This design was run with modified .lib files in place of the original ASAP7 PDK's. Gate delays, capacitances and power were changed (see the excerpt below), so these are not the results of the original ASAP7. The PDK's .lef, .gds and wire RC files are unchanged.

<file path="config.mk">
export PLATFORM = asap7
export DESIGN_NAME = mysystem_ram_arbiter
export DESIGN_NICKNAME = d
export VERILOG_FILES = /design/src/rtl/mysystem_ram_arbiter.sv
export SDC_FILE = /design/constraint.sdc
export NUM_CORES = 1
export LEC_CHECK = 0
export ABC_AREA = 1
export BUFFER_PORTS_ARGS = -buffer_cell BUFx3_ASAP7_75t_R
export CORE_UTILIZATION = 30
export CORNER = TC
export CTS_CLUSTER_DIAMETER = 15
export CTS_CLUSTER_SIZE = 16
export DETAILED_ROUTE_END_ITERATION = 12
export PLACE_DENSITY = 0.8
export SETUP_SLACK_MARGIN = 40.0
export SYNTH_ARGS = -nofsm -noshare
export SYNTH_HDL_FRONTEND = slang
export SYNTH_SLANG_ARGS = --single-unit
export TC_NLDM_LIB_FILES = /design/modified/asap7sc7p5t_AO_RVT_TT_nldm_211120.lib /design/modified/asap7sc7p5t_INVBUF_RVT_TT_nldm_220122.lib /design/modified/asap7sc7p5t_OA_RVT_TT_nldm_211120.lib /design/modified/asap7sc7p5t_SIMPLE_RVT_TT_nldm_211120.lib /design/modified/asap7sc7p5t_SEQ_RVT_TT_nldm_220123.lib
</file>
<file path="constraint.sdc">
# times in ps, capacitances in fF
create_clock -name clk -period 323 [get_ports clk]
set_input_delay 64.6 -clock clk [delete_from_list [all_inputs] [get_ports clk]]
set_output_delay 64.6 -clock clk [all_outputs]
set_load 1 [all_outputs]
</file>
<file path="src/rtl/mysystem_ram_arbiter.sv">
// rtl/mysystem_ram_arbiter.sv - two-port round-robin arbiter in front of a single-port RAM
module mysystem_ram_arbiter #(
    parameter int ADDR_W = 12,
    parameter int DATA_W = 32
) (
    input  logic                clk,
    input  logic                reset,
    input  logic [ADDR_W-1:0]   m0_address,
    input  logic [DATA_W/8-1:0] m0_byteenable,
    input  logic                m0_read,
    input  logic                m0_write,
    input  logic [DATA_W-1:0]   m0_writedata,
    output logic                m0_waitrequest,
    output logic [DATA_W-1:0]   m0_readdata,
    output logic                m0_readdatavalid,
    input  logic [ADDR_W-1:0]   m1_address,
    input  logic [DATA_W/8-1:0] m1_byteenable,
    input  logic                m1_read,
    input  logic                m1_write,
    input  logic [DATA_W-1:0]   m1_writedata,
    output logic                m1_waitrequest,
    output logic [DATA_W-1:0]   m1_readdata,
    output logic                m1_readdatavalid,
    output logic [ADDR_W-1:0]   ram_address,
    output logic [DATA_W/8-1:0] ram_byteenable,
    output logic                ram_chipselect,
    output logic                ram_write,
    output logic [DATA_W-1:0]   ram_writedata,
    output logic                ram_clken,
    input  logic [DATA_W-1:0]   ram_readdata
);

    logic pend0;
    logic pend1;
    logic grant0;
    logic grant1;
    logic any_grant;
    logic grant_write;
    logic grant_read;
    logic last_grant;   // index of the port granted most recently
    logic rd_pend;      // a read was presented to the RAM last cycle
    logic rd_owner;     // port that owns the outstanding read

    assign pend0 = m0_read | m0_write;
    assign pend1 = m1_read | m1_write;

    // Round-robin grant: on contention the port not granted last wins; nothing is granted in reset.
    always_comb begin
        grant0 = 1'b0;
        grant1 = 1'b0;
        if (!reset) begin
            if (pend0 && pend1) begin
                if (last_grant) grant0 = 1'b1;
                else            grant1 = 1'b1;
            end else if (pend0) begin
                grant0 = 1'b1;
            end else if (pend1) begin
                grant1 = 1'b1;
            end
        end
    end

    assign any_grant   = grant0 | grant1;
    // Write dominates when a port raises read and write together.
    assign grant_write = grant1 ? m1_write : (grant0 & m0_write);
    assign grant_read  = any_grant & ~grant_write;

    assign m0_waitrequest = reset | (pend0 & ~grant0);
    assign m1_waitrequest = reset | (pend1 & ~grant1);

    // RAM request mux: port 1 only when it holds the grant, otherwise port 0 passes through.
    always_comb begin
        ram_address    = m0_address;
        ram_byteenable = m0_byteenable;
        ram_writedata  = m0_writedata;
        if (grant1) begin
            ram_address    = m1_address;
            ram_byteenable = m1_byteenable;
            ram_writedata  = m1_writedata;
        end
        if (grant_read) begin
            ram_byteenable = '1;
        end
        ram_chipselect = any_grant;
        ram_write      = grant_write;
    end

    assign ram_clken = ~reset;

    // Arbitration history and one-cycle read-return tracking.
    always_ff @(posedge clk or posedge reset) begin
        if (reset) begin
            last_grant <= 1'b1;
            rd_pend    <= 1'b0;
            rd_owner   <= 1'b0;
        end else begin
            if (any_grant) begin
                last_grant <= grant1;
            end
            rd_pend <= grant_read;
            if (grant_read) begin
                rd_owner <= grant1;
            end
        end
    end

    assign m0_readdatavalid = rd_pend & ~rd_owner;
    assign m1_readdatavalid = rd_pend &  rd_owner;
    assign m0_readdata      = ram_readdata;
    assign m1_readdata      = ram_readdata;

endmodule

</file>
<file path="asap7_excerpts/config.mk">
# From asap7/config.mk (excerpt)
# A value set with ?= is a default, which the design's own settings replace.
export DONT_USE_CELLS          = *x1p*_ASAP7* *xp*_ASAP7*
export DONT_USE_CELLS          += SDF* ICG*
export PLACE_DENSITY ?= 0.60
export MIN_ROUTING_LAYER       ?= M2
export MIN_CLK_ROUTING_LAYER   ?= M4
export MAX_ROUTING_LAYER       ?= M7
</file>
<file path="asap7_excerpts/tech.lef">
# From asap7/lef/asap7_tech_1x_201209.lef (excerpt)
LAYER M1
  TYPE ROUTING ;
  DIRECTION VERTICAL ;
  PITCH 0.036 ;
  WIDTH 0.018 ;
END M1
LAYER M2
  TYPE ROUTING ;
  DIRECTION HORIZONTAL ;
  WIDTH 0.018 ;
  PITCH 0.045 0.036 ;
END M2
LAYER M3
  TYPE ROUTING ;
  DIRECTION VERTICAL ;
  PITCH 0.036 ;
  WIDTH 0.018 ;
END M3
LAYER M4
  TYPE ROUTING ;
  DIRECTION HORIZONTAL ;
  PITCH 0.048 ;
  WIDTH 0.024 ;
END M4
LAYER M5
  TYPE ROUTING ;
  DIRECTION VERTICAL ;
  PITCH 0.048 ;
  WIDTH 0.024 ;
END M5
LAYER M6
  TYPE ROUTING ;
  DIRECTION HORIZONTAL ;
  PITCH 0.064 ;
  WIDTH 0.032 ;
END M6
LAYER M7
  TYPE ROUTING ;
  DIRECTION VERTICAL ;
  PITCH 0.064 ;
  WIDTH 0.032 ;
  TYPE ROUTING ;
  DIRECTION VERTICAL ;
END M7
# From asap7/lef/asap7sc7p5t_28_R_1x_220121a.lef (excerpt)
SITE asap7sc7p5t
  CLASS CORE ;
  SIZE 0.054 BY 0.270 ;
END asap7sc7p5t
</file>
<file path="asap7_excerpts/setRC.tcl">
# From asap7/setRC.tcl (excerpt)
# Resistance in kohm and capacitance in fF, per um of wire. Final timing uses extracted values instead.
set_layer_rc -layer M2 -resistance 4.62311E-02 -capacitance 1.84542E-01
set_layer_rc -layer M3 -resistance 3.63251E-02 -capacitance 1.53955E-01
set_layer_rc -layer M4 -resistance 2.03083E-02 -capacitance 1.89434E-01
set_layer_rc -layer M5 -resistance 1.93005E-02 -capacitance 1.71593E-01
set_layer_rc -layer M6 -resistance 1.18619E-02 -capacitance 1.76146E-01
set_layer_rc -layer M7 -resistance 1.25311E-02 -capacitance 1.47030E-01
set_wire_rc -signal -resistance 3.23151E-02 -capacitance 1.73323E-01
set_wire_rc -clock -resistance 5.13971E-02 -capacitance 1.44549E-01
</file>
<file path="asap7_excerpts/modified/cells.lib">
/* Modified .lib (not the original ASAP7 values) */
/* Excerpt of the modified library that the flow read. Cells: for some kinds of gate, the type with
   the most instances after synthesis of the first run. It also covers part of the worst setup path
   after layout of the first run. Some of that path's arcs have their delay table, with only the
   index points near the path's slews and loads. Of an arc's conditions, only those that set its
   delay on the path are kept. Further tables are examples, with their first few index points only.
   All files have the units and conditions of the first. Everything else is left out. */
/* /design/modified/asap7sc7p5t_AO_RVT_TT_nldm_211120.lib (modified) */
library (asap7sc7p5t_AO_RVT_TT_nldm_211120) {
  delay_model : table_lookup;
  capacitive_load_unit (1,ff);
  leakage_power_unit : "1pW";
  time_unit : "1ps";
  voltage_unit : "1V";
  input_threshold_pct_fall : 50;
  input_threshold_pct_rise : 50;
  nom_voltage : 0.7;
  output_threshold_pct_fall : 50;
  output_threshold_pct_rise : 50;
  slew_lower_threshold_pct_fall : 10;
  slew_lower_threshold_pct_rise : 10;
  slew_upper_threshold_pct_fall : 90;
  slew_upper_threshold_pct_rise : 90;
  lu_table_template (delay_template_7x7_x1) {
    variable_1 : input_net_transition;
    variable_2 : total_output_net_capacitance;
  }
  power_lut_template (power_template_7x7_x1) {
    variable_1 : input_transition_time;
    variable_2 : total_output_net_capacitance;
  }
  cell (AO21x1_ASAP7_75t_R) {
    area : 0.08748;
    leakage_power () {
      value : 195.346;
    }
    pin (Y) {
      direction : output;
      function : "(A1 * A2) + (B)";
      max_capacitance : 46.08;
      internal_power () {
        related_pin : "B";
        when : "(!A1 * !A2)";
        rise_power (power_template_7x7_x1) {
          index_1 ("5, 10");
          index_2 ("0.72, 1.44, 2.88");
          values ( \
            "0.0697397, 0.0725369, 0.074827", \
            "0.0668693, 0.0695085, 0.0718828" \
          );
        }
      }
    }
    pin (A1) {
      direction : input;
      capacitance : 0.556025;
      rise_capacitance : 0.556025;
      fall_capacitance : 0.547479;
    }
    pin (A2) {
      direction : input;
      capacitance : 0.57002;
      rise_capacitance : 0.57002;
      fall_capacitance : 0.56961;
    }
    pin (B) {
      direction : input;
      capacitance : 0.570737;
      rise_capacitance : 0.56451;
      fall_capacitance : 0.570737;
    }
  }
  cell (AOI21x1_ASAP7_75t_R) {
    area : 0.11664;
    pin (Y) {
      direction : output;
      function : "(!A1 * !B) + (!A2 * !B)";
      max_capacitance : 23.04;
      timing () {
        related_pin : "B";
        timing_sense : negative_unate;
        timing_type : combinational;
        when : "(A1 * !A2)";
        cell_rise (delay_template_7x7_x1) {
          index_1 ("20, 40, 80");
          index_2 ("1.44, 2.88, 5.76");
          values ( \
            "14.6969, 19.3267, 28.553", \
            "19.0997, 24.6713, 34.0345", \
            "24.9146, 32.4207, 44.4" \
          );
        }
      }
    }
    pin (A1) {
      direction : input;
      capacitance : 1.11252;
      rise_capacitance : 1.09883;
      fall_capacitance : 1.11252;
    }
    pin (A2) {
      direction : input;
      capacitance : 0.963289;
      rise_capacitance : 0.963289;
      fall_capacitance : 0.962465;
    }
    pin (B) {
      direction : input;
      capacitance : 1.13437;
      rise_capacitance : 1.13437;
      fall_capacitance : 1.1324;
    }
  }
}
/* /design/modified/asap7sc7p5t_INVBUF_RVT_TT_nldm_220122.lib (modified) */
library (asap7sc7p5t_INVBUF_RVT_TT_nldm_211120) {
  lu_table_template (delay_template_7x7_x1) {
    variable_1 : input_net_transition;
    variable_2 : total_output_net_capacitance;
  }
  power_lut_template (power_template_7x7_x1) {
    variable_1 : input_transition_time;
    variable_2 : total_output_net_capacitance;
  }
  cell (BUFx2_ASAP7_75t_R) {
    area : 0.0729;
    leakage_power () {
      value : 152.797;
    }
    pin (Y) {
      direction : output;
      function : "A";
      max_capacitance : 92.16;
      internal_power () {
        related_pin : "A";
        rise_power (power_template_7x7_x1) {
          index_1 ("5, 10");
          index_2 ("1.44, 2.88");
          values ( \
            "0.175531, 0.183925", \
            "0.171849, 0.179547" \
          );
        }
      }
    }
    pin (A) {
      direction : input;
      capacitance : 0.475508;
      rise_capacitance : 0.475508;
      fall_capacitance : 0.475465;
    }
  }
  cell (BUFx3_ASAP7_75t_R) {
    area : 0.08748;
    pin (Y) {
      direction : output;
      function : "A";
      max_capacitance : 92.16;
      timing () {
        related_pin : "A";
        timing_sense : positive_unate;
        timing_type : combinational;
        cell_fall (delay_template_7x7_x1) {
          index_1 ("5, 10");
          index_2 ("1.44, 2.88, 5.76");
          values ( \
            "12.9788, 14.716, 17.6478", \
            "14.2997, 16.0418, 18.9724" \
          );
        }
      }
    }
    pin (A) {
      direction : input;
      capacitance : 0.560335;
      rise_capacitance : 0.560335;
      fall_capacitance : 0.560314;
    }
  }
  cell (BUFx4f_ASAP7_75t_R) {
    area : 0.11664;
    pin (Y) {
      direction : output;
      function : "A";
      max_capacitance : 184.32;
      timing () {
        related_pin : "A";
        timing_sense : positive_unate;
        timing_type : combinational;
        cell_fall (delay_template_7x7_x1) {
          index_1 ("5, 10");
          index_2 ("2.88, 5.76, 11.52");
          values ( \
            "13.6955, 16.0583, 20.1131", \
            "15.1072, 17.3933, 21.4654" \
          );
        }
      }
    }
    pin (A) {
      direction : input;
      capacitance : 0.893729;
      rise_capacitance : 0.893729;
      fall_capacitance : 0.893337;
    }
  }
  cell (BUFx6f_ASAP7_75t_R) {
    area : 0.1458;
    pin (Y) {
      direction : output;
      function : "A";
      max_capacitance : 184.32;
      timing () {
        related_pin : "A";
        timing_sense : positive_unate;
        timing_type : combinational;
        cell_fall (delay_template_7x7_x1) {
          index_1 ("10, 20, 40, 80");
          index_2 ("2.88, 5.76, 11.52");
          values ( \
            "13.7949, 15.5502, 18.4888", \
            "16.5831, 18.3135, 21.2524", \
            "21.2735, 23.0898, 26.1308", \
            "27.7512, 29.7284, 32.8963" \
          );
        }
      }
    }
    pin (A) {
      direction : input;
      capacitance : 1.07055;
      rise_capacitance : 1.0695;
      fall_capacitance : 1.07055;
    }
  }
  cell (INVx1_ASAP7_75t_R) {
    area : 0.04374;
    leakage_power () {
      value : 49.1124;
    }
    pin (Y) {
      direction : output;
      function : "!A";
      max_capacitance : 46.08;
      timing () {
        related_pin : "A";
        timing_sense : negative_unate;
        timing_type : combinational;
        cell_rise (delay_template_7x7_x1) {
          index_1 ("5, 10, 20");
          index_2 ("0.72, 1.44");
          values ( \
            "7.66694, 10.9238", \
            "9.65629, 12.8936", \
            "12.8685, 16.9481" \
          );
        }
      }
    }
    pin (A) {
      direction : input;
      capacitance : 0.551736;
      rise_capacitance : 0.551736;
      fall_capacitance : 0.551486;
    }
  }
}
/* /design/modified/asap7sc7p5t_OA_RVT_TT_nldm_211120.lib (modified) */
library (asap7sc7p5t_OA_RVT_TT_nldm_211120) {
  lu_table_template (delay_template_7x7_x1) {
    variable_1 : input_net_transition;
    variable_2 : total_output_net_capacitance;
  }
  cell (OAI21x1_ASAP7_75t_R) {
    area : 0.11664;
    leakage_power () {
      value : 113.469;
    }
    pin (Y) {
      direction : output;
      function : "(!A1 * !A2) + (!B)";
      max_capacitance : 46.08;
      timing () {
        related_pin : "A1";
        timing_sense : negative_unate;
        timing_type : combinational;
        cell_rise (delay_template_7x7_x1) {
          index_1 ("5, 10");
          index_2 ("0.72, 1.44");
          values ( \
            "9.09181, 11.5996", \
            "10.4268, 12.9598" \
          );
        }
      }
    }
    pin (A1) {
      direction : input;
      capacitance : 1.19027;
      rise_capacitance : 1.19027;
      fall_capacitance : 1.17384;
    }
    pin (A2) {
      direction : input;
      capacitance : 1.01917;
      rise_capacitance : 1.01917;
      fall_capacitance : 1.01909;
    }
    pin (B) {
      direction : input;
      capacitance : 1.33824;
      rise_capacitance : 1.33595;
      fall_capacitance : 1.33824;
    }
  }
}
/* /design/modified/asap7sc7p5t_SIMPLE_RVT_TT_nldm_211120.lib (modified) */
library (asap7sc7p5t_SIMPLE_RVT_TT_nldm_211120) {
  lu_table_template (delay_template_7x7_x1) {
    variable_1 : input_net_transition;
    variable_2 : total_output_net_capacitance;
  }
  power_lut_template (power_template_7x7_x1) {
    variable_1 : input_transition_time;
    variable_2 : total_output_net_capacitance;
  }
  cell (AND2x2_ASAP7_75t_R) {
    area : 0.08748;
    leakage_power () {
      value : 113.837;
    }
    pin (Y) {
      direction : output;
      function : "(A * B)";
      max_capacitance : 92.16;
      timing () {
        related_pin : "B";
        timing_sense : positive_unate;
        timing_type : combinational;
        cell_fall (delay_template_7x7_x1) {
          index_1 ("5, 10, 20");
          index_2 ("1.44, 2.88");
          values ( \
            "22.0488, 25.6384", \
            "24.0096, 27.619", \
            "28.2721, 31.8581" \
          );
        }
      }
      internal_power () {
        related_pin : "B";
        rise_power (power_template_7x7_x1) {
          index_1 ("5, 10, 20");
          index_2 ("1.44, 2.88, 5.76");
          values ( \
            "0.168093, 0.175703, 0.183495", \
            "0.164846, 0.172373, 0.180344", \
            "0.158998, 0.163366, 0.170317" \
          );
        }
      }
    }
    pin (A) {
      direction : input;
      capacitance : 0.502659;
      rise_capacitance : 0.502659;
      fall_capacitance : 0.488907;
    }
    pin (B) {
      direction : input;
      capacitance : 0.547375;
      rise_capacitance : 0.547066;
      fall_capacitance : 0.547375;
    }
  }
  cell (NAND2x1_ASAP7_75t_R) {
    area : 0.08748;
    leakage_power () {
      value : 95.7973;
    }
    pin (Y) {
      direction : output;
      function : "(!A) + (!B)";
      max_capacitance : 46.08;
      timing () {
        related_pin : "A";
        timing_sense : negative_unate;
        timing_type : combinational;
        cell_rise (delay_template_7x7_x1) {
          index_1 ("5, 10, 20");
          index_2 ("0.72, 1.44, 2.88");
          values ( \
            "10.2733, 13.2079, 18.9316", \
            "11.9716, 15.0025, 20.707", \
            "15.5932, 18.567, 24.3422" \
          );
        }
      }
    }
    pin (A) {
      direction : input;
      capacitance : 1.0595;
      rise_capacitance : 1.0595;
      fall_capacitance : 1.02075;
    }
    pin (B) {
      direction : input;
      capacitance : 1.05965;
      rise_capacitance : 1.05806;
      fall_capacitance : 1.05965;
    }
  }
  cell (NOR2x1_ASAP7_75t_R) {
    area : 0.08748;
    leakage_power () {
      value : 72.2153;
    }
    pin (Y) {
      direction : output;
      function : "(!A * !B)";
      max_capacitance : 46.08;
    }
    pin (A) {
      direction : input;
      capacitance : 0.911238;
      rise_capacitance : 0.877006;
      fall_capacitance : 0.911238;
    }
    pin (B) {
      direction : input;
      capacitance : 0.925634;
      rise_capacitance : 0.925634;
      fall_capacitance : 0.923386;
    }
  }
  cell (NOR2x2_ASAP7_75t_R) {
    area : 0.1458;
    pin (Y) {
      direction : output;
      function : "(!A * !B)";
      max_capacitance : 92.16;
      timing () {
        related_pin : "B";
        timing_sense : negative_unate;
        timing_type : combinational;
        cell_fall (delay_template_7x7_x1) {
          index_1 ("20, 40, 80");
          index_2 ("2.88, 5.76, 11.52");
          values ( \
            "16.4395, 22.0183, 32.3819", \
            "21.7157, 28.9771, 40.2683", \
            "28.7587, 38.8122, 53.776" \
          );
        }
      }
    }
    pin (A) {
      direction : input;
      capacitance : 1.75702;
      rise_capacitance : 1.695;
      fall_capacitance : 1.75702;
    }
    pin (B) {
      direction : input;
      capacitance : 1.86626;
      rise_capacitance : 1.86626;
      fall_capacitance : 1.8596;
    }
  }
  cell (OR2x2_ASAP7_75t_R) {
    area : 0.08748;
    leakage_power () {
      value : 211.762;
    }
    pin (Y) {
      direction : output;
      function : "(A) + (B)";
      max_capacitance : 92.16;
      timing () {
        related_pin : "A";
        timing_sense : positive_unate;
        timing_type : combinational;
        cell_rise (delay_template_7x7_x1) {
          index_1 ("5, 10");
          index_2 ("1.44, 2.88");
          values ( \
            "24.1102, 28.5065", \
            "26.4091, 30.8262" \
          );
        }
      }
    }
    pin (A) {
      direction : input;
      capacitance : 0.491515;
      rise_capacitance : 0.480594;
      fall_capacitance : 0.491515;
    }
    pin (B) {
      direction : input;
      capacitance : 0.505141;
      rise_capacitance : 0.505141;
      fall_capacitance : 0.503972;
    }
  }
  cell (TIEHIx1_ASAP7_75t_R) {
    area : 0.04374;
    leakage_power () {
      value : 0.78915;
    }
    pin (H) {
      direction : output;
      function : "1";
    }
  }
}
/* /design/modified/asap7sc7p5t_SEQ_RVT_TT_nldm_220123.lib (modified) */
library (asap7sc7p5t_SEQ_RVT_TT_nldm_220123) {
  lu_table_template (delay_template_7x7) {
    variable_1 : input_net_transition;
    variable_2 : total_output_net_capacitance;
  }
  cell (DFFASRHQNx1_ASAP7_75t_R) {
    area : 0.37908;
    leakage_power () {
      value : 395.32;
    }
    pin (QN) {
      direction : output;
      function : "IQN";
      max_capacitance : 46.08;
      timing () {
        related_pin : "CLK";
        timing_sense : non_unate;
        timing_type : rising_edge;
        cell_fall (delay_template_7x7) {
          index_1 ("5, 10, 20");
          index_2 ("1.44, 2.88");
          values ( \
            "70.9223, 82.0036", \
            "73.0266, 84.1134", \
            "77.1246, 88.2136" \
          );
        }
      }
    }
    pin (CLK) {
      direction : input;
      capacitance : 0.402722;
      rise_capacitance : 0.402722;
      fall_capacitance : 0.401154;
    }
    pin (D) {
      direction : input;
      capacitance : 0.488661;
      rise_capacitance : 0.488661;
      fall_capacitance : 0.486117;
    }
    pin (RESETN) {
      direction : input;
      capacitance : 0.643617;
      rise_capacitance : 0.643617;
      fall_capacitance : 0.641472;
    }
    pin (SETN) {
      direction : input;
      capacitance : 0.939122;
      rise_capacitance : 0.937199;
      fall_capacitance : 0.939122;
    }
    ff (IQN,IQNN) {
      clear : "!SETN";
      clocked_on : "CLK";
      next_state : "!D";
      preset : "!RESETN";
    }
  }
}
</file>
(results with the modified .lib)
==> Cells and area after synthesis of the first run, for the excerpt's cell types <==
{ "synth_cell_usage": {"columns": ["cell_type", "count", "area_um2"], "rows": [
  ["BUFx2", 65, 4.738],
  ["AO21x1", 45, 3.937],
  ["AND2x2", 44, 3.849],
  ["AOI21x1", 9, 1.050],
  ["OAI21x1", 7, 0.816],
  ["BUFx3", 6, 0.525],
  ["INVx1", 5, 0.219],
  ["DFFASRHQNx1", 3, 1.137],
  ["NAND2x1", 3, 0.262],
  ["BUFx6f", 2, 0.292],
  ["NOR2x1", 2, 0.175],
  ["NOR2x2", 1, 0.146],
  ["OR2x2", 1, 0.087],
  ["TIEHIx1", 1, 0.044],
  ["types not in the excerpt (6)", 10, 0.948],
  ["total", 204, 18.225]
]} }

==> Worst setup path after layout of the first run, arc by arc <==
Extracted parasitics: loads include the wires, and delays are computed at the effective capacitance, not at the whole load.
{ "layout_launch": {"path_type": "register to output", "launch_clk_at_ps": 25.0} }
{ "layout_path_arcs": {"columns": ["cell_type", "arc", "edge_in_out", "wire_delay_in_ps", "in_slew_ps", "load_fF", "cell_delay_ps", "out_arrival_ps"], "rows": [
  ["DFFASRHQNx1", "CLK to QN", "rise to fall", 0.0, 6.7, 1.79, 74.3, 99.3],
  ["AOI21x1", "B to Y", "fall to rise", 0.1, 37.4, 2.59, 22.8, 122.1],
  ["NOR2x2", "B to Y", "rise to fall", 0.2, 28.2, 5.81, 24.8, 147.1],
  ["BUFx6f", "A to Y", "fall to fall", 0.5, 34.9, 2.44, 19.8, 167.4],
  ["BUFx4f", "A to Y", "fall to fall", 0.1, 6.5, 3.57, 14.5, 182.0],
  ["AND2x2", "B to Y", "fall to fall", 0.2, 8.6, 0.62, 21.4, 203.6],
  ["AO21x1", "B to Y", "fall to fall", 0.0, 8.4, 0.62, 17.4, 221.1],
  ["BUFx3", "A to Y", "fall to fall", 0.0, 7.4, 1.36, 13.5, 234.6]
]} }
{ "layout_capture": {"t_arrival_ps": 234.7, "required_ps": 258.4, "path_slack_ps": 23.7} }

(results with the modified .lib)
==> out/metrics.csv, run 1 <==
metric,value,unit
status,"complete, no violations",
place_area,28.8,um^2
clock_tree_from_tritoncts,done,
hold_viol,0,
routed_via_density,5.75,
yosys.area_share.simple,0.253,
n_antenna_cell,0,
detail_route.wl_per_cell,1.81,um
via_count_of_the_first_global_routing_pass,2121,
switching_share,0.344,
report.power.total,158,uW
clk_latency,25,ps
synth_fa_ha_area_frac,0,
sequential_cell_area_fraction_in_the_yosys_report,0.0624,
synthesis.yosys.warnings,1,
shortest_period_the_worst_path_allows,299,ps
pwr-share-seq,0.055,
setup.reg_to_reg.worst_slack,106,ps
critical_path.slowest_cell,DFFASRHQNx1_ASAP7_75t_R,
worst_path_largest_cell_delay,74,ps
finalWeightedCongestion,0.560,
crit_path_max_fanout,6,
post_synth_xor_area_fraction,0,
portBuffers,156,
grt-ovfl-total,0,
synthDominantAreaCellType,BUFx2_ASAP7_75t_R,
synth_cells,204,
cell_internal_pwr,103,uW
die_x,9.79,um
max_freq,3.34,GHz
critPathRequiredTime,258,ps
route.final.wire_length,664,um
grt_first_pass_wirelength,1020,um
multiInputGateArea,11.1,um^2
worst-endpoint-arrival,235,ps
synth.distinct_cells,20,
mappedNetlistArea,18.2,um^2
tightestPinTransition,65.0,ps
power.combinational.fraction,0.835,
total_die_area,95.9,um^2
initial_utilization,0.312,
filler_cell_count,344,
proportion_of_register_bits_with_asynchronous_set_or_reset_after_synthesis,1.00,
dominantRegCellSynth,DFFASRHQNx1_ASAP7_75t_R,
crit_chain,AOI21x1 -> NOR2x2 -> BUFx6f -> BUFx4f -> AND2x2 -> AO21x1 -> BUFx3,
vdd.ir_drop.worst,730,uV
synth.area.top_cells,"BUFx2_ASAP7_75t_R 26%, AO21x1_ASAP7_75t_R 22%, AND2x2_ASAP7_75t_R 21%",
timing.rr.end,rd_pend,
drt-pass1-iter-count,2,
detailed_place_hpwl,571,um
num-nets-final,445,
dieHeight,9.79,um
sequential_cell_area,1.14,um^2
cellLeakagePower,35.4,nW
grt_max_degree,19,
placeableCoreArea,58.4,um^2
synth_area_per_cell,0.0893,um^2
setup_tns,0,ps
detail-route-antenna-nets,0,
io_pins,253,
clockRootBuffer,BUFx2_ASAP7_75t_R,
area_growth,69.2,%
max-clock-path-buffers,2,
finClkSkew,0.632,ps
max-slew-margin-rel,0.797,
number_of_cts_inserted_buffers,3,
cts_htree_levels,1,
critPathCaptureType,primary output,
clk_pin_slew_worst_paths,7,ps
drt_iter0_markers,15,
slew_violations,0,
synth.top_cells.by_count,"65 x BUFx2_ASAP7_75t_R, 45 x AO21x1_ASAP7_75t_R, 44 x AND2x2_ASAP7_75t_R",
main_combinational_cell_family_by_area_after_synthesis,compound AO/OA/AOI/OAI gates,
max_cap_check_violation_count,0,
synth-compound-area-share,0.350,
switching_power,54.2,uW
timing.critical_path.from,last_grant,
remaining_drc_errors,0,
timing.critical_path.from_type,flop,
clock_share_of_power,0.110,
placementRows,28,
setup_viol,0,
layout_worst_path_cycle_share,0.927,
synth_top_area_share,0.260,
power.density,5110,nW/um^2
critical_path_class,reg2out,
hold-worst-slack,32.6,ps
post_cts_hold_buffer_count,0,
final_layout_size_suffix_gt1_frac,0.745,
synth.most_common_cell,BUFx2_ASAP7_75t_R,
final_design_area_no_fill,30.8,um^2
cts_num_sinks,3,
route.vias.total,2106,
groute.usage.overall,0.0810,
synth_seq_cells,3,
r2r-start,last_grant,
worst_hold_path_type,in2async,
setup_repair_after_global_routing_missed_its_margin,true,
r2r_cells,6,
==> worst max-delay path, delay by kind of cell, from the launching register on <==
kind / cells / cell delay (ps)
simple gates: 2 / 46
flops: 1 / 74
compound gates: 2 / 40
buf+inv: 3 / 48
==> power by group through the flow <==
stage / clock network, mW / registers (mW) / logic [mW]
after floorplan: 0 / 0.00917 / 0.0682
after global placement: 0 / 0.00869 / 0.120
after detailed placement: 0 / 0.00876 / 0.121
after CTS: 0.0175 / 0.00870 / 0.126
after global routing: 0.0179 / 0.00879 / 0.138
final: 0.0173 / 0.00867 / 0.132
==> kinds of logic (layout without fill, tap and decap cells) <==
logic type | count (synthesis) | in the layout
buf+inv | 82 | 186
other cells | 1 | 3
compound gates | 66 | 66
simple gates | 52 | 52
flops | 3 | 3
==> per-layer routing <==
layer | global-route usage | vias up | wire length, um
M5 | 0.0690 | 24 | 101
M2 | 0.152 | 926 | 206
M3 | 0.141 | 184 | 267
M6 | 0.0108 | 0 | 7
M7 | 0 | - | 0
M4 | 0.0344 | 167 | 82
M1 | - | 805 | -
==> area by class of cell <==
cell class	instances	share of cell area
clock buffers	4	0.00946
inverters	9	0.0175
multi-input cells	118	0.360
flip-flops and latches	3	0.0369
well taps	56	0.0530
tie cells	3	0.00426
repair buffers	173	0.519
==> registers in the layout, summed over array words and instances (netlist names) <==
name	count
last_grant	1
rd_pend	1
rd_owner	1
==> worst max-delay path by stage <==
stage,endpoint,cells past startpoint,slack [ps]
after CTS,ram_byteenable[3],7,22
after global routing,ram_writedata[5],7,15
after floorplan,ram_byteenable[0],6,42
final,ram_writedata[5],7,24
after detailed placement,ram_byteenable[3],9,28
after global placement,ram_byteenable[2],9,32
==> cell usage in the layout, fill, tap and decap left out <==
master                   instances
AOI21x1_ASAP7_75t_R              9
OA21x2_ASAP7_75t_R               4
BUFx2_ASAP7_75t_R                5
BUFx4f_ASAP7_75t_R               2
AND3x1_ASAP7_75t_R               1
NOR2x2_ASAP7_75t_R               1
DFFASRHQNx1_ASAP7_75t_R          3
INVx5_ASAP7_75t_R                1
NAND2x1_ASAP7_75t_R              3
INVx4_ASAP7_75t_R                1
AOI211x1_ASAP7_75t_R             1
AND2x4_ASAP7_75t_R               2
NOR2x1_ASAP7_75t_R               2
TIEHIx1_ASAP7_75t_R              3
BUFx3_ASAP7_75t_R              162
BUFx12f_ASAP7_75t_R              3
OAI21x1_ASAP7_75t_R              7
AND2x2_ASAP7_75t_R              42
INVx3_ASAP7_75t_R                1
BUFx6f_ASAP7_75t_R               5
INVx1_ASAP7_75t_R                5
AO21x1_ASAP7_75t_R              45
OR2x2_ASAP7_75t_R                1
INVx2_ASAP7_75t_R                1
==> timing repair <==
item	CTS	global route
endpoints found under the hold margin	0	0
endpoints found under the setup margin	49	49
setup buffers	2	6
pin swaps	1	0
gates resized for setup	8	13
cloned	2	0
==> through the flow <==
stage               std cells  worst slack [ps]  utilization
finish                    366              23.7        0.528
global placement          352              31.7        0.493
floorplan                 206              41.7            -
detailed placement        352              27.9        0.493
global route              366              15.0        0.528
CTS                       360              22.3        0.508
(Power assumes the default switching activity.)
==> run 2, diff against run 1 <==
--- a/config.mk
+++ b/config.mk
@@ -5,14 +5,14 @@
 export SDC_FILE = /design/constraint.sdc
 export NUM_CORES = 1
 export LEC_CHECK = 0
-export ABC_AREA = 1
+export ABC_AREA = 0
 export BUFFER_PORTS_ARGS = -buffer_cell BUFx3_ASAP7_75t_R
-export CORE_UTILIZATION = 30
+export CORE_UTILIZATION = 29
 export CORNER = TC
 export CTS_CLUSTER_DIAMETER = 15
 export CTS_CLUSTER_SIZE = 16
 export DETAILED_ROUTE_END_ITERATION = 12
-export PLACE_DENSITY = 0.8
+export PLACE_DENSITY = 0.78
 export SETUP_SLACK_MARGIN = 40.0
 export SYNTH_ARGS = -nofsm -noshare
 export SYNTH_HDL_FRONTEND = slang
(results with the modified .lib)
==> run 2 against run 1 <==
Compared with the run above: non-clock buffer count is 2 lower; die area is 1.3% higher; wire length stayed put; register-to-register slack worse by 20 ps; worst setup slack worse by 4.9 ps; clock skew is 0.40 ps lower; final cell count is 0.82% lower; clock-buffer cell count stayed put; total power is 1.4% lower.
==> out/metrics.csv, run 2 <==
metric,value,unit
worst_hold_path_type,in2async,
synth_top_area_share,0.285,
max-slew-margin-rel,0.780,
post_cts_hold_buffer_count,0,
clk_pin_slew_worst_paths,7,ps
finClkSkew,0.232,ps
cts_htree_levels,1,
critical_path_class,reg2out,
mostFrequentLayoutCell,BUFx3_ASAP7_75t_R,
grt_max_degree,25,
via_count_of_the_first_global_routing_pass,2038,
clockRootBuffer,BUFx2_ASAP7_75t_R,
route.final.wire_length,664,um
synth.area.top_cells,"BUFx2_ASAP7_75t_R 29%, AND2x2_ASAP7_75t_R 26%, AO21x1_ASAP7_75t_R 22%",
crit_path_max_fanout,5,
num-nets-final,442,
mappedNetlistArea,17.9,um^2
area_growth,73.0,%
final_layout_size_suffix_gt1_frac,0.782,
max_cap_check_violation_count,0,
power.density,5020,nW/um^2
synth.most_common_cell,BUFx2_ASAP7_75t_R,
fin_util,0.523,
dieHeight,9.86,um
io_pins,253,
routed_via_density,5.79,
synth_area_per_cell,0.0878,um^2
max-clock-path-buffers,2,
status,"complete, no violations",
cts_num_sinks,3,
drt-pass1-iter-count,3,
synthDominantAreaCellType,BUFx2_ASAP7_75t_R,
sequential_cell_area_fraction_in_the_yosys_report,0.0635,
cellLeakagePower,35.8,nW
dominantRegCellSynth,DFFASRHQNx1_ASAP7_75t_R,
proportion_of_register_bits_with_asynchronous_set_or_reset_after_synthesis,1.00,
setup_viol,0,
grt_first_pass_wirelength,977,um
routedLengthm2,214,um
layout.cells.most_common_list,"165 x BUFx3_ASAP7_75t_R, 46 x AO21x1_ASAP7_75t_R, 35 x AND2x2_ASAP7_75t_R",
shortest_period_the_worst_path_allows,304,ps
initial_utilization,0.302,
clock_tree_from_tritoncts,done,
slew_violations,0,
wl_m4,94,um
portBuffers,156,
largest_registers,"last_grant: 1 flops, rd_owner: 1 flops, rd_pend: 1 flops",
detailed_place_hpwl,566,um
critPathRequiredTime,258,ps
route.vias.total,2101,
timing.critical_path.from_type,flop,
n_antenna_cell,0,
tightestPinTransition,70.3,ps
worst-endpoint-arrival,240,ps
die_x,9.86,um
setup_repair_after_global_routing_missed_its_margin,true,
setup_tns,0,ps
groute.usage.overall,0.0777,
remaining_drc_errors,0,
synth.distinct_cells,18,
clk_latency,25,ps
finalWeightedCongestion,0.578,
grt-ovfl-total,0,
m3_wirelength,254,um
placeableCoreArea,59.2,um^2
drt_iter0_markers,38,
vdd.ir_drop.worst,987,uV
synth_seq_cells,3,
synth_cells,204,
detail_route.wl_per_cell,1.83,um
detail-route-antenna-nets,0,
synth.top_cells.by_count,"70 x BUFx2_ASAP7_75t_R, 54 x AND2x2_ASAP7_75t_R, 46 x AO21x1_ASAP7_75t_R",
total_die_area,97.2,um^2
synthesis.yosys.warnings,1,
number_of_cts_inserted_buffers,3,
max_freq,3.29,GHz
critPathCaptureType,primary output,
placementRows,28,
layout_worst_path_cycle_share,0.942,
hold_viol,0,
[run 2: cell count changes in the layout (fill, tap and decap cells not counted), moves of 2 or more]
cell	delta
OR3x1_ASAP7_75t_R	+5
OA211x2_ASAP7_75t_R	+4
AOI21x1_ASAP7_75t_R	-7
NAND2x1_ASAP7_75t_R	-3
BUFx12f_ASAP7_75t_R	-2
BUFx3_ASAP7_75t_R	+3
OA21x2_ASAP7_75t_R	-3
INVx2_ASAP7_75t_R	+2
AND2x2_ASAP7_75t_R	-7
AND2x4_ASAP7_75t_R	+17
OAI21x1_ASAP7_75t_R	-5
[run 2: metrics by stage]
step / cell area (um^2) / instances / worst slack, ps / total power [mW] / hold WS, ps
after global routing: 31.0 / 363 / 10.6 / 0.163 / 46.7
after global placement: 28.3 / 349 / 23.2 / 0.123 / 70.4
final: 31.0 / 363 / 18.8 / 0.155 / 46.4
after detailed placement: 28.3 / 349 / 19.5 / 0.124 / 71.7
after CTS: 29.5 / 358 / 17.2 / 0.148 / 45.5
after floorplan: 18.0 / 206 / 43.0 / 0.0732 / 55.4
[run 2: layer usage]
metal / track usage / part of all wire
M7: 0 / 0
M2: 0.144 / 0.32
M6: 0.0187 / 0.021
M3: 0.131 / 0.38
M4: 0.0429 / 0.14
M5: 0.0577 / 0.13
[run 2: logic make-up after synthesis]
kind of cell,share of synthesized area
flops,0.0635
buf+inv,0.324
simple gates,0.308
other cells,0.00244
compound gates,0.302
[run 2: final timing paths]
check / slack (ps) / end / cells past startpoint / from
setup reg to reg: 86 / rd_owner / 5 / last_grant
hold / removal: 46 / rd_pend / 2 / reset
min in group clk: 71 / rd_owner / 1 / rd_owner
max in group asynchronous: 228 / last_grant / 2 / reset
hold reg to reg: 71 / rd_owner / 1 / rd_owner
setup / recovery: 19 / ram_byteenable[2] / 6 / last_grant
[run 2: worst max-delay path: stages, from the launching register on]
cell	delay [ps]
DFFASRHQNx1_ASAP7_75t_R	75
BUFx3_ASAP7_75t_R	22
OA211x2_ASAP7_75t_R	29
OAI21x1_ASAP7_75t_R	16
INVx2_ASAP7_75t_R	16
OR3x1_ASAP7_75t_R	38
BUFx3_ASAP7_75t_R	15
[run 2: report_power, final]
part           total (mW)  internal [mW]  switching (mW)
clock              0.0176         0.0125         0.00515
combinational       0.129         0.0841          0.0446
sequential        0.00908        0.00747         0.00161
[run 2: area by class of cell]
cell class,count,area (um^2)
tap,56,1.63
fill,335,28.2
sequential,3,1.14
inverter,7,0.350
multi-input combinational,119,12.0
timing repair buffer,171,15.4
clock buffer,4,0.292
tie,3,0.131
[run 2: repair_timing]
action / 4_1_cts / 5_1_grt
endpoints found under the setup margin: 48 / 49
setup buffers: 3 / 3
gates resized for setup: 16 / 21
cloned: 2 / 2
pin swaps: 1 / 6
